===== config.mk =====
export PLATFORM = asap7
export DESIGN_NAME = thresholding_axilite_loader
export DESIGN_NICKNAME = d
export VERILOG_FILES = /design/src/rtl/thresholding_axilite_loader.sv
export SDC_FILE = /design/constraint.sdc
export NUM_CORES = 1
export LEC_CHECK = 0
export BUFFER_PORTS_ARGS = -buffer_cell BUFx2_ASAP7_75t_R
export CORE_UTILIZATION = 42
export CORNER = BC
export CTS_BUF_LIST = BUFx8_ASAP7_75t_R
export DETAILED_ROUTE_END_ITERATION = 12
export PLACE_DENSITY = 0.8
export SYNTH_ARGS = -nofsm -noshare
export SYNTH_HDL_FRONTEND = slang
export SYNTH_SLANG_ARGS = --single-unit

===== constraint.sdc =====
# times in ps, capacitances in fF
create_clock -name ap_clk -period 160 [get_ports ap_clk]
set_clock_uncertainty 5 [all_clocks]
set_input_delay 8 -clock ap_clk [delete_from_list [all_inputs] [get_ports ap_clk]]
set_output_delay 8 -clock ap_clk [all_outputs]
set_load 2 [all_outputs]

===== src/rtl/thresholding_axilite_loader.sv =====
// thresholding_axilite_loader: AXI-Lite initiator that writes a streamed threshold table into a thresholding kernel
// Define THRESH_LOADER_VERIFY_EN to read back and compare every word after its write response.
module thresholding_axilite_loader #(
  parameter int O_WIDTH = 2,
  parameter int T_WIDTH = 8,
  parameter int CHANNELS = 4,
  parameter int PE = 1,
  parameter int T_SIGNED = 1,
  localparam int CF = CHANNELS / PE,
  localparam int ADDR_BITS = $clog2(CF) + $clog2(PE) + O_WIDTH + 2,
  localparam int TD_WIDTH = ((T_WIDTH + 7) / 8) * 8
) (
  input  logic                 ap_clk,
  input  logic                 ap_rst,
  input  logic                 start,
  output logic                 busy,
  output logic                 done,
  output logic                 err,
  output logic [ADDR_BITS-1:0] err_addr,
  input  logic                 s_thr_tvalid,
  output logic                 s_thr_tready,
  input  logic [TD_WIDTH-1:0]  s_thr_tdata,
  output logic                 m_axilite_AWVALID,
  input  logic                 m_axilite_AWREADY,
  output logic [ADDR_BITS-1:0] m_axilite_AWADDR,
  output logic                 m_axilite_WVALID,
  input  logic                 m_axilite_WREADY,
  output logic [31:0]          m_axilite_WDATA,
  output logic [3:0]           m_axilite_WSTRB,
  input  logic                 m_axilite_BVALID,
  output logic                 m_axilite_BREADY,
  input  logic [1:0]           m_axilite_BRESP,
  output logic                 m_axilite_ARVALID,
  input  logic                 m_axilite_ARREADY,
  output logic [ADDR_BITS-1:0] m_axilite_ARADDR,
  input  logic                 m_axilite_RVALID,
  output logic                 m_axilite_RREADY,
  input  logic [31:0]          m_axilite_RDATA,
  input  logic [1:0]           m_axilite_RRESP
);
  localparam int N_T = 2**O_WIDTH - 1;
  localparam int PB = $clog2(PE);
  localparam int PW = PB > 0 ? PB : 1;
  localparam int CW = $clog2(CF) > 0 ? $clog2(CF) : 1;
  typedef enum logic [2:0] {IDLE, FETCH, ISSUE, RESP, RDADDR, RDDATA, DONE} state_t;
  state_t state_q, state_d;
  logic [O_WIDTH-1:0] t_q, t_d, t_nx;
  logic [PW-1:0] pe_q, pe_d, pe_nx;
  logic [CW-1:0] cf_q, cf_d, cf_nx;
  logic [T_WIDTH-1:0] data_q, data_d;
  logic [ADDR_BITS-1:0] addr_q, addr_d, cur_addr, err_addr_q, err_addr_d;
  logic aw_pend_q, aw_pend_d, w_pend_q, w_pend_d, err_q, err_d;
  logic t_last, pe_last, last_word;
  logic unused_in;
  assign t_last = t_q == O_WIDTH'(N_T - 1);
  assign pe_last = pe_q == PW'(PE - 1);
  assign last_word = t_last && pe_last && cf_q == CW'(CF - 1);
  assign t_nx = t_last ? '0 : t_q + O_WIDTH'(1);
  assign pe_nx = t_last ? (pe_last ? '0 : pe_q + PW'(1)) : pe_q;
  assign cf_nx = (t_last && pe_last) ? cf_q + CW'(1) : cf_q;
  // pe_q stays 0 when PE==1, so the zero-width pe field contributes nothing
  assign cur_addr = ADDR_BITS'((32'(cf_q) << (PB + O_WIDTH + 2)) | (32'(pe_q) << (O_WIDTH + 2)) | (32'(t_q) << 2));
  always_comb begin
    state_d = state_q;
    t_d = t_q;
    pe_d = pe_q;
    cf_d = cf_q;
    data_d = data_q;
    addr_d = addr_q;
    aw_pend_d = aw_pend_q;
    w_pend_d = w_pend_q;
    err_d = err_q;
    err_addr_d = err_addr_q;
    unique case (state_q)
      IDLE: if (start) begin
        state_d = FETCH;
        t_d = '0;
        pe_d = '0;
        cf_d = '0;
        err_d = 1'b0;
        err_addr_d = '0;
      end
      FETCH: if (s_thr_tvalid) begin
        state_d = ISSUE;
        data_d = s_thr_tdata[T_WIDTH-1:0];
        addr_d = cur_addr;
        aw_pend_d = 1'b1;
        w_pend_d = 1'b1;
      end
      ISSUE: begin
        aw_pend_d = aw_pend_q && !m_axilite_AWREADY;
        w_pend_d = w_pend_q && !m_axilite_WREADY;
        if (!aw_pend_d && !w_pend_d) state_d = RESP;
      end
      RESP: if (m_axilite_BVALID) begin
        if (m_axilite_BRESP != 2'b00) begin
          err_d = 1'b1;
          err_addr_d = addr_q;
          state_d = DONE;
        end else begin
`ifdef THRESH_LOADER_VERIFY_EN
          state_d = RDADDR;
`else
          state_d = last_word ? DONE : FETCH;
          t_d = t_nx;
          pe_d = pe_nx;
          cf_d = cf_nx;
`endif
        end
      end
`ifdef THRESH_LOADER_VERIFY_EN
      RDADDR: if (m_axilite_ARREADY) state_d = RDDATA;
      RDDATA: if (m_axilite_RVALID) begin
        if (m_axilite_RRESP != 2'b00 || m_axilite_RDATA[T_WIDTH-1:0] != data_q) begin
          err_d = 1'b1;
          err_addr_d = addr_q;
          state_d = DONE;
        end else begin
          state_d = last_word ? DONE : FETCH;
          t_d = t_nx;
          pe_d = pe_nx;
          cf_d = cf_nx;
        end
      end
`endif
      DONE: state_d = IDLE;
      default: state_d = IDLE;
    endcase
  end
  always_ff @(posedge ap_clk or posedge ap_rst) begin
    if (ap_rst) begin
      state_q <= IDLE;
      t_q <= '0;
      pe_q <= '0;
      cf_q <= '0;
      data_q <= '0;
      addr_q <= '0;
      aw_pend_q <= 1'b0;
      w_pend_q <= 1'b0;
      err_q <= 1'b0;
      err_addr_q <= '0;
    end else begin
      state_q <= state_d;
      t_q <= t_d;
      pe_q <= pe_d;
      cf_q <= cf_d;
      data_q <= data_d;
      addr_q <= addr_d;
      aw_pend_q <= aw_pend_d;
      w_pend_q <= w_pend_d;
      err_q <= err_d;
      err_addr_q <= err_addr_d;
    end
  end
  assign busy = state_q != IDLE && state_q != DONE;
  assign done = state_q == DONE;
  assign err = err_q;
  assign err_addr = err_addr_q;
  assign s_thr_tready = state_q == FETCH;
  assign m_axilite_AWVALID = state_q == ISSUE && aw_pend_q;
  assign m_axilite_AWADDR = addr_q;
  assign m_axilite_WVALID = state_q == ISSUE && w_pend_q;
  assign m_axilite_WDATA = T_SIGNED != 0 ? 32'($signed(data_q)) : 32'(data_q);
  assign m_axilite_WSTRB = 4'hF;
  assign m_axilite_BREADY = state_q == RESP;
  assign m_axilite_ARADDR = addr_q;
`ifdef THRESH_LOADER_VERIFY_EN
  assign m_axilite_ARVALID = state_q == RDADDR;
  assign m_axilite_RREADY = state_q == RDDATA;
`else
  assign m_axilite_ARVALID = 1'b0;
  assign m_axilite_RREADY = 1'b0;
`endif
  assign unused_in = ^{s_thr_tdata, m_axilite_RDATA, m_axilite_RRESP, m_axilite_RVALID, m_axilite_ARREADY};
endmodule


==> key figures, run 1 <==
Clock tree
  • Buffers from clock root to sink, at most: 2
  • Cell at the root of the clock tree: BUFx8_ASAP7_75t_R
  • Clock Latency Late Sink: 35 ps
  • Number of sinks handled by clock tree synthesis: 26
  • CTS tree: built
  • Clock slew at reported path FFs: 13 ps
  • Deepest level of the CTS H-tree: 1
  • Cts bufs inserted: 3

Timing
  • Final setup violating endpoints: 30
  • Setup repair after global routing missed its margin: true
  • Sum Neg Setup Slack: -287 ps
  • Max-slew headroom at the worst pin: 80.5%
  • Post-route clock period utilization: 111%
  • Maximum achievable frequency: about 5600 MHz
  • Final WS setup: -17.2 ps
  • Actual transition at the worst max-transition pin: 62.3 ps
  • Min cycle time layout: approximately 180 ps
  • Max-slew violation count: 0
  • Number of hold-slack violations in the final timing report: 0

Synthesis
  • Synth top cells by count: BUFx2_ASAP7_75t_R (43), DFFASRHQNx1_ASAP7_75t_R (26), INVx1_ASAP7_75t_R (23), NAND2x1_ASAP7_75t_R (13), OA21x2_ASAP7_75t_R (13)
  • Main area contributors after synthesis: DFFASRHQNx1_ASAP7_75t_R (41%), BUFx2_ASAP7_75t_R (13%), OA21x2_ASAP7_75t_R (5.5%)
  • Unique cell type count in the Yosys netlist: 32
  • Flip-flop and latch count after synthesis: 26
  • Primary FF master, synth: DFFASRHQNx1_ASAP7_75t_R
  • Average size of a mapped cell: about 0.13 µm²
  • Instance count of the mapped netlist: 193
  • Cell type with the largest total area after synthesis: DFFASRHQNx1_ASAP7_75t_R
  • Most instantiated library cell after synthesis: BUFx2_ASAP7_75t_R
  • Area of the mapped netlist: around 24 µm²
  • Share of the yosys chip area belonging to registers: 40.6%
  • Synth async-reset ratio: 100%
  • Top cell type's share of synthesized area: about two fifths
  • Yosys warns: 1

Hold path
  • Path category of the worst min-delay check: in2async

Route
  • Avg Vias per Cell: between 5 and 6
  • Average wire per cell in the routed design: 1.51 µm
  • DR pass1 iterations: 4
  • Detail Route M4 WL: 59 µm
  • M2 wire length: 172 µm
  • WL final: roughly 530 µm
  • Count of routing violations after the opening detailed-route iteration: 38
  • Residual antenna-violating net count after detailed routing: 0
  • M3 Routed Length: 264 µm
  • DRC viols: 0
  • Count of vias placed by the detailed router: 1924

Pwr
  • Static power due to leakage: 19.2 nW
  • Design Power: 1.94 mW
  • Peak supply drop: 11.4 mV
  • Power Density: 56800 nW/µm²

Critical path
  • Kind of capture point of the worst setup path: output port
  • Category of cells accounting for the largest share of critical-path delay: flip-flops
  • FF-to-FF End: m_axilite_ARADDR[4]$_DFFE_PP0P_
  • Reg-to-reg slack, setup: -14 ps
  • Cell mode on critical path: BUFx3_ASAP7_75t_R
  • Critical Path RT: 147 ps
  • Startpoint Class: flip-flop
  • Critical path class: reg2out
  • Stage delay of the slowest cell on the critical path: between 40 and 50 ps
  • Worst path bufs/invs: 3
  • Max FO, Critical Path: 6
  • Series of cell instances along the critical path: BUFx6f > AND3x1 > BUFx3 > NOR2x1 > BUFx3
  • Worst reg-to-reg path cell count: 6
  • Data arrival time of the critical path: between 150 and 200 ps
  • Launch point of the worst reg-to-reg path: state_q[0]$_DFFE_PP0P_
  • CP max stage cell: DFFASRHQNx1_ASAP7_75t_R

Cells and area
  • # nets final: around 360
  • Share of cells above drive strength 1: 56.3%
  • Post-synthesis to final-layout area growth: 41.2%
  • Number of antenna cells inserted: 0

Die
  • Number of top-level design ports: 116
  • Die outline area: 92.2 µm²
  • Die Span Y: 9.60 µm
  • Number of rows created at floorplan: 27
  • Starting density of the core: between 40% and 50%
  • Core area: 55.1 µm²
  • Overall die width: 9.60 µm

Flow run
  • Number of maximum-capacitance constraint violations: 0

GRT
  • Total track usage: 6.93%
  • Pin count of the biggest net entering global routing: 27
  • Number of global-route vias before repair: 1857
  • Global route total overflow: 0
  • Global-route wire length before repair: 815 µm

Outcome
  • Outcome: finished, violations left
  • Violated checks: setup timing

Place
  • Port Buffers: 67
  • Detailed Place HPWL: 397 µm
  • Placer Congestion: 0.521
  • Pre-CTS WS: -13.6 ps
through the flow:
step	instance area, µm²	std cells	util [%]	hold WS (ps)
finish	34.2	354	62.1	0.246
global route	34.2	354	62.1	2.50
CTS	33.5	349	60.7	2.88
detailed placement	30.3	320	54.9	14.6
global placement	30.3	320	54.9	14.6
floorplan	26.0	229	-	-1.54
flip-flops by register name, indices dropped and copies added (netlist names):
name	cells
w_pend_q	1
aw_pend_q	1
m_axilite_ARADDR	4
data_q	8
err	1
t_q	2
err_addr	4
state_q	3
cf_q	2
report_power, final:
| group | internal, mW | leakage, nW | switching [mW] |
|---|---|---|---|
| Clock | 0.0856 | 0.457 | 0.0718 |
| Combinational | 0.697 | 15.8 | 0.639 |
| Sequential | 0.396 | 2.97 | 0.0536 |
| Total | 1.18 | 19.2 | 0.765 |
what timing repair did:
item / in CTS / in global routing
hold endpoints to repair: 40 / 0
pin swaps: 16 / 9
resized for setup: 13 / 9
hold buffers: 15 / 0
gates cloned: 0 / 1
setup endpoints to repair: 28 / 30
setup buffers: 11 / 4
how the worst max path moves through the flow:
stage | start | to | cells after the start
after floorplan | state_q[2]$_DFFE_PP0P_ | cf_q[0]$_DFFE_PP0P_ | 6
after global placement | state_q[1]$_DFFE_PP0P_ | err_addr[4]$_DFFE_PP0P_ | 5
after detailed placement | state_q[1]$_DFFE_PP0P_ | err_addr[5]$_DFFE_PP0P_ | 5
after CTS | state_q[0]$_DFFE_PP0P_ | s_thr_tready | 5
after global routing | state_q[0]$_DFFE_PP0P_ | busy | 5
final | state_q[0]$_DFFE_PP0P_ | busy | 5
per-layer routing:
layer  track usage (%)  vias to the layer above  share of wire (%)
M6                   0                        0                  0
M7                   0                        -                  0
M1                   -                      758                  -
M4                3.15                       50                 11
M5                2.38                        0                6.9
M2                14.2                      987                 32
M3                14.1                      129                 49
area by class of cell:
cell class              count  area, µm²
multi-input cells          89       9.71
flip-flops and latches     26       9.86
clock buffers               3      0.525
fillers                   309       20.9
well taps                  54       1.57
tie cells                  38       1.66
repair buffers            118       9.68
inverters                  26       1.24
cell usage in the layout (no fill, tap or decap), types with 2 or more instances in the layout:
master	n
AND2x4_ASAP7_75t_R	2
AND3x1_ASAP7_75t_R	4
AND4x1_ASAP7_75t_R	4
AO21x1_ASAP7_75t_R	9
BUFx2_ASAP7_75t_R	76
BUFx3_ASAP7_75t_R	34
BUFx6f_ASAP7_75t_R	8
BUFx8_ASAP7_75t_R	3
DFFASRHQNx1_ASAP7_75t_R	26
INVx1_ASAP7_75t_R	23
INVx4_ASAP7_75t_R	2
NAND2x1_ASAP7_75t_R	9
NAND2x2_ASAP7_75t_R	4
NOR2x1_ASAP7_75t_R	5
OA211x2_ASAP7_75t_R	4
OA21x2_ASAP7_75t_R	13
OAI21x1_ASAP7_75t_R	4
OR2x2_ASAP7_75t_R	11
OR4x1_ASAP7_75t_R	2
TIEHIx1_ASAP7_75t_R	30
TIELOx1_ASAP7_75t_R	8
worst register-to-register path: cells and delay by family, from the launching register on:
family,cells,stage delay [ps]
buffers and inverters,4,59
DFF,1,50
and+or+nand+nor,1,29
AOI/OAI and AO/OA,1,18
logic make-up (layout without fill, tap and decap cells):
kind of cell | after synthesis | after routing | synth area share [%]
other | 2 | 38 | 0.361
AOI/OAI and AO/OA | 40 | 40 | 19.2
buffers and inverters | 76 | 147 | 21.3
DFF | 26 | 26 | 40.6
and+or+nand+nor | 49 | 49 | 18.5
Note: power is estimated with default switching activity, not from simulation.
==> run 2: changes to the inputs <==
--- a/config.mk
+++ b/config.mk
@@ -6,11 +6,13 @@
 export NUM_CORES = 1
 export LEC_CHECK = 0
 export BUFFER_PORTS_ARGS = -buffer_cell BUFx2_ASAP7_75t_R
+export CORE_MARGIN = 2
 export CORE_UTILIZATION = 42
 export CORNER = BC
 export CTS_BUF_LIST = BUFx8_ASAP7_75t_R
 export DETAILED_ROUTE_END_ITERATION = 12
 export PLACE_DENSITY = 0.8
+export RECOVER_POWER = 50
 export SYNTH_ARGS = -nofsm -noshare
 export SYNTH_HDL_FRONTEND = slang
 export SYNTH_SLANG_ARGS = --single-unit
==> run 2 against run 1 <==
The flow still finishes with violations (setup timing). Die area up 46%. Clock power increased by 8%. Worst setup slack lost 4.2 ps. Sequential power rose by 0.9%. Cell area shrank 1.7%. Utilization decreased by 0.65 points. Largest cell class unchanged. Worst hold slack improved by 0.74 ps. Critical path type unchanged. Maximum frequency fell by 2.3%. First-iteration DRC count shrank 47%. Register-to-register slack got worse by 4 ps. Non-clock buffer count shrank 7.
==> key figures, run 2 (synthesis results as in run 1) <==
Timing
  • Number of hold-slack violations in the final timing report: 0
  • Maximum achievable frequency: 5510 MHz
  • Final setup violating endpoints: 30
  • Min cycle time layout: 181 ps
  • Fin Hold WS: 0.983 ps
  • Max-slew violation count: 0
  • Actual transition at the worst max-transition pin: 85.2 ps
  • Post-route clock period utilization: 113%
  • Max-slew headroom at the worst pin: between 70% and 80%
  • Final WS setup: -21.4 ps
  • Setup repair after global routing missed its margin: true

Clock tree
  • Number of sinks handled by clock tree synthesis: 26
  • Clock Latency Late Sink: 35 ps
  • CTS tree: built
  • Deepest level of the CTS H-tree: 1
  • Cts bufs inserted: 3
  • Cell at the root of the clock tree: BUFx8_ASAP7_75t_R
  • Clock slew at reported path FFs: 14 ps
  • Buffers from clock root to sink, at most: 2

Die
  • Number of rows created at floorplan: 27
  • Starting density of the core: 44.3%
  • Overall die width: 11.6 µm
  • Core area: 54.7 µm²
  • Die Span Y: between 10 and 15 µm
  • Die outline area: 135 µm²
  • Number of top-level design ports: 116

Critical path
  • Startpoint Class: flip-flop
  • Worst path bufs/invs: 3
  • Data arrival time of the critical path: 168 ps
  • FF-to-FF End: m_axilite_ARADDR[2]$_DFFE_PP0P_
  • Stage delay of the slowest cell on the critical path: 53 ps
  • Max FO, Critical Path: 4
  • Reg-to-reg slack, setup: -17 ps
  • Cell mode on critical path: BUFx3_ASAP7_75t_R
  • Critical path class: reg2out
  • Worst reg-to-reg path cell count: 5
  • CP max stage cell: DFFASRHQNx1_ASAP7_75t_R
  • Worst path depth: 6
  • Category of cells accounting for the largest share of critical-path delay: flip-flops
  • Kind of capture point of the worst setup path: output port
  • Launch point of the worst reg-to-reg path: state_q[2]$_DFFE_PP0P_
  • Critical Path RT: 147 ps
  • Series of cell instances along the critical path: BUFx6f > NAND2x2 > OR2x2 > BUFx3 > NOR2x1 > BUFx3

Route
  • Avg Vias per Cell: 5.64
  • Count of routing violations after the opening detailed-route iteration: 20
  • Residual antenna-violating net count after detailed routing: 0
  • DRC viols: 0
  • Count of vias placed by the detailed router: 1964
  • WL final: 601 µm
  • Average wire per cell in the routed design: 1.73 µm
  • DR pass1 iterations: 2

GRT
  • Global route total overflow: 0
  • Pin count of the biggest net entering global routing: 27
  • Total track usage: under 10%
  • Number of global-route vias before repair: between 1500 and 2000
  • Global-route wire length before repair: approximately 960 µm

Hold path
  • Start point of the worst hold path: start
  • Hold path depth: 4
  • Path category of the worst min-delay check: in2reg
  • Endpoint with the worst hold slack: err$_DFFE_PP0P_

Cells and area
  • Share of cells above drive strength 1: 54.8%
  • Most common cell after layout, fill and taps aside: BUFx2_ASAP7_75t_R
  • Number of flip-flops under the largest register name: 8
  • Final core utilization: 61.5%
  • Number of antenna cells inserted: 0
  • Post-synthesis to final-layout area growth: 38.7%
  • # nets final: 348
  • Commonest cells after routing, fill and taps aside: BUFx2_ASAP7_75t_R (80), TIEHIx1_ASAP7_75t_R (30), DFFASRHQNx1_ASAP7_75t_R (26)
  • Fillcell total: 317
  • Most flops, register: data_q

Place
  • Placer Congestion: roughly 0.51
  • Port Buffers: 67
  • Detailed Place HPWL: 464 µm

Pwr
  • Static power due to leakage: 18.6 nW
  • Peak supply drop: 10.8 mV
  • Power Density: 56100 nW/µm²

Outcome
  • Violated checks: setup timing
  • Outcome: finished, violations left

Flow run
  • Number of maximum-capacitance constraint violations: 0
-- run 2: cell count changes in the layout (fill, tap and decap cells not counted), sizes merged --
| cell | before | now |
|---|---|---|
| BUF | 121 | 114 |
| INV | 26 | 27 |
-- run 2: routing by layer --
layer	wire (µm)	part of all wire [%]	global-route usage [%]	up-vias
M2	197	33	10.4	1024
M5	52	8.7	2.41	0
M1	-	-	-	745
M7	0	0	0	-
M3	287	48	11.3	142
M6	0	0	0	0
M4	62	10	2.00	53
-- run 2: worst max path at each step --
stage | start | endpoint | slack (ps)
global placement | state_q[2]$_DFFE_PP0P_ | cf_q[1]$_DFFE_PP0P_ | -9
floorplan | state_q[2]$_DFFE_PP0P_ | cf_q[0]$_DFFE_PP0P_ | -3
global route | state_q[2]$_DFFE_PP0P_ | m_axilite_AWVALID | -27
finish | state_q[2]$_DFFE_PP0P_ | m_axilite_AWVALID | -21
CTS | state_q[2]$_DFFE_PP0P_ | m_axilite_AWVALID | -21
detailed placement | state_q[2]$_DFFE_PP0P_ | cf_q[1]$_DFFE_PP0P_ | -11
-- run 2: final cells by class --
type	count	area, µm²	share of cell area [%]
well taps	54	1.57	4.68
tie cells	38	1.66	4.94
inverters	26	1.24	3.68
clock buffers	3	0.525	1.56
repair buffers	111	9.01	26.8
flip-flops and latches	26	9.86	29.3
multi-input cells	89	9.71	28.9
clock inverters	1	0.0729	0.217
-- run 2: tightest hold or removal path, stage by stage --
cell and delay [ps]:
BUFx2_ASAP7_75t_R 10, BUFx2_ASAP7_75t_R 15, BUFx2_ASAP7_75t_R 14, AOI22x1_ASAP7_75t_R 6
-- run 2: repair_timing --
action | in CTS | in global routing
gates resized for setup | 17 | 3
hold buffers | 15 | 0
pin swaps | 11 | 6
setup buffers | 6 | 3
endpoints found under the setup margin | 29 | 30
gates cloned | 1 | 0
endpoints found under the hold margin | 39 | 0
-- run 2: report_power, final --
group / total (mW) / switching [mW] / internal (mW)
clock: 0.170 / 0.0809 / 0.0888
sequential: 0.454 / 0.0580 / 0.396
combinational: 1.26 / 0.621 / 0.644
total: 1.89 / 0.760 / 1.13
-- run 2: stage by stage --
stage               worst slack [ps]  area [µm²]  setup TNS (ps)  total power, mW  instances
floorplan                      -2.66        26.0           -9.66             1.36        229
global placement               -9.43        30.3            -111             1.60        319
detailed placement             -11.5        30.3            -137             1.61        319
CTS                            -21.1        33.2            -362             1.87        345
global route                   -27.5        33.7            -538             1.97        348
finish                         -21.4        33.7            -433             1.89        348
==> run 3: changes to the inputs <==
--- a/config.mk
+++ b/config.mk
@@ -5,7 +5,7 @@
 export SDC_FILE = /design/constraint.sdc
 export NUM_CORES = 1
 export LEC_CHECK = 0
-export BUFFER_PORTS_ARGS = -buffer_cell BUFx2_ASAP7_75t_R
+export BUFFER_PORTS_ARGS = -buffer_cell BUFx3_ASAP7_75t_R
 export CORE_MARGIN = 2
 export CORE_UTILIZATION = 42
 export CORNER = BC
@@ -16,3 +16,4 @@
 export SYNTH_ARGS = -nofsm -noshare
 export SYNTH_HDL_FRONTEND = slang
 export SYNTH_SLANG_ARGS = --single-unit
+export TNS_END_PERCENT = 20
==> run 3 against run 2 <==
The run still ends with setup timing unresolved. Combinational power is 19% higher. Via count is 2.3% higher. Flip-flop and latch count stayed put. Register-to-register slack worse by 7 ps. Cell area is 7.5% higher. Worst setup slack worse by 3.4 ps. Largest cell class is now buffers. Largest power group unchanged.
==> key figures, run 3 (synthesis results as in run 1) <==
Outcome
  • Outcome: finished, violations left
  • Violated checks: setup timing

Pwr
  • Static power due to leakage: 22.0 nW
  • Design Power: around 2.1 mW
  • Net Switching: a little over 800 µW
  • Peak supply drop: 10.9 mV
  • Internal power: roughly 1.3 mW
  • Switching fraction of total power: 38.0%
  • Fraction of power consumed by sequential logic: between 20% and 30%
  • Combinational share of power: 70.7%
  • Power Density: just under 60000 nW/µm²
  • Clk pwr share: around 8.0%

Die
  • Starting density of the core: 44.3%
  • Overall die width: between 10 and 15 µm
  • Number of top-level design ports: 116
  • Core area: 54.7 µm²
  • Die Span Y: 11.6 µm
  • Number of rows created at floorplan: 27
  • Die outline area: approximately 130 µm²

Critical path
  • Reg-to-reg slack, setup: -24 ps
  • Max FO, Critical Path: 5
  • Worst path bufs/invs: 3
  • Worst reg-to-reg path cell count: 6
  • CP max stage cell: DFFASRHQNx1_ASAP7_75t_R
  • Data arrival time of the critical path: 172 ps
  • Cell mode on critical path: BUFx3_ASAP7_75t_R
  • Series of cell instances along the critical path: BUFx3 > NAND2x2 > OR2x2 > BUFx3 > NOR2x1 > BUFx3
  • Worst path depth: 6
  • Kind of capture point of the worst setup path: output port
  • Critical Path RT: 147 ps
  • Stage delay of the slowest cell on the critical path: 51 ps
  • Critical path class: reg2out
  • Startpoint Class: flip-flop
  • Category of cells accounting for the largest share of critical-path delay: buffers and inverters

Flow run
  • Number of maximum-capacitance constraint violations: 0

Timing
  • Actual transition at the worst max-transition pin: 86.2 ps
  • Min cycle time layout: 185 ps
  • Setup repair after global routing missed its margin: true
  • Max-slew headroom at the worst pin: 73.0%
  • Final setup violating endpoints: 30
  • Number of hold-slack violations in the final timing report: 0
  • Post-route clock period utilization: 115%
  • Max-slew violation count: 0
  • Final WS setup: -24.8 ps
  • Maximum achievable frequency: ~5400 MHz

Route
  • DRC viols: 0
  • Count of routing violations after the opening detailed-route iteration: 74
  • WL final: 652 µm
  • Count of vias placed by the detailed router: 2010
  • Residual antenna-violating net count after detailed routing: 0
  • Avg Vias per Cell: 5.55
  • Average wire per cell in the routed design: 1.80 µm
  • DR pass1 iterations: 2

Clock tree
  • CTS tree: built
  • Cts bufs inserted: 3
  • Clock slew at reported path FFs: 14 ps
  • Buffers from clock root to sink, at most: 2
  • Deepest level of the CTS H-tree: 1
  • Cell at the root of the clock tree: BUFx8_ASAP7_75t_R
  • Clock Latency Late Sink: approximately 36 ps
  • Number of sinks handled by clock tree synthesis: 26

GRT
  • Number of global-route vias before repair: 2002
  • Pin count of the biggest net entering global routing: 27
  • Global route total overflow: 0
  • Global-route wire length before repair: between 1000 and 1500 µm
  • Total track usage: 5.79%

Cells and area
  • Most common cell after layout, fill and taps aside: BUFx3_ASAP7_75t_R
  • Number of flip-flops under the largest register name: 8
  • Commonest cells after routing, fill and taps aside: BUFx3_ASAP7_75t_R (88), TIEHIx1_ASAP7_75t_R (30), DFFASRHQNx1_ASAP7_75t_R (26)
  • Most flops, register: data_q
  • # nets final: 362
  • Number of antenna cells inserted: 0
  • Share of cells above drive strength 1: a little under three fifths
  • Final core utilization: approximately 66%
  • Post-synthesis to final-layout area growth: 49.1%

Hold path
  • Path category of the worst min-delay check: in2reg
  • Hold path depth: 4

Place
  • Port Buffers: 67
  • Placer Congestion: about 0.53
  • Detailed Place HPWL: 506 µm
run 3: final cells by class:
type	count	area (µm²)
Multi-Input combinational cell	89	9.46
Clock buffer	3	0.525
Tap cell	54	1.57
Inverter	26	1.30
Timing Repair Buffer	125	11.7
Tie cell	38	1.66
Sequential cell	26	9.86
Fill cell	296	18.5
Clock inverter	1	0.0729
run 3: timing repair:
item | 4_1_cts | 5_1_grt
resized for setup | 24 | 3
setup endpoints to repair | 28 | 34
hold endpoints to repair | 40 | 0
setup buffers | 13 | 2
pin swaps | 14 | 8
hold buffers | 16 | 0
run 3: final timing paths:
path / from / endpoint
worst max-delay path: state_q[2]$_DFFE_PP0P_ / m_axilite_WVALID
worst min-delay path: s_thr_tdata[7] / data_q[7]$_DFFE_PP0P_
worst max register to register: state_q[0]$_DFFE_PP0P_ / cf_q[0]$_DFFE_PP0P_
worst min register to register: err$_DFFE_PP0P_ / err$_DFFE_PP0P_
max in group asynchronous: ap_rst / state_q[0]$_DFFE_PP0P_
min in group asynchronous: ap_rst / data_q[2]$_DFFE_PP0P_
run 3: worst min-delay path: cells and delay by family:
kind            cells  cell delay [ps]
buf+inv             2               22
simple gates        1               15
compound gates      1               11
run 3: power by group through the flow:
stage	clock network (mW)	logic [mW]	registers, mW
floorplan	0	0.903	0.449
global placement	0	1.31	0.455
detailed placement	0	1.32	0.459
CTS	0.171	1.49	0.451
global route	0.177	1.57	0.458
finish	0.170	1.50	0.453
run 3: through the flow:
step | cell area [µm²] | worst slack [ps] | cells | TNS, ps | hold slack (ps)
finish | 36.2 | -24.8 | 362 | -624 | 2.94
global route | 36.2 | -29.5 | 362 | -743 | 3.10
CTS | 36.0 | -26.1 | 360 | -399 | 1.23
detailed placement | 32.1 | -14.7 | 328 | -109 | 13.1
global placement | 32.1 | -13.0 | 328 | -85.3 | 12.7
floorplan | 25.9 | -2.66 | 229 | -5.94 | -1.54
run 3: per-layer routing:
layer / share of wire (%) / vias to the layer above / routed length, µm / track usage, %
M1: - / 773 / - / -
M2: 33 / 1039 / 212 / 10.5
M3: 49 / 139 / 320 / 12.7
M4: 9.2 / 59 / 60 / 2.29
M5: 8.9 / 0 / 58 / 2.62
M6: 0 / 0 / 0 / 0
M7: 0 / - / 0 / 0
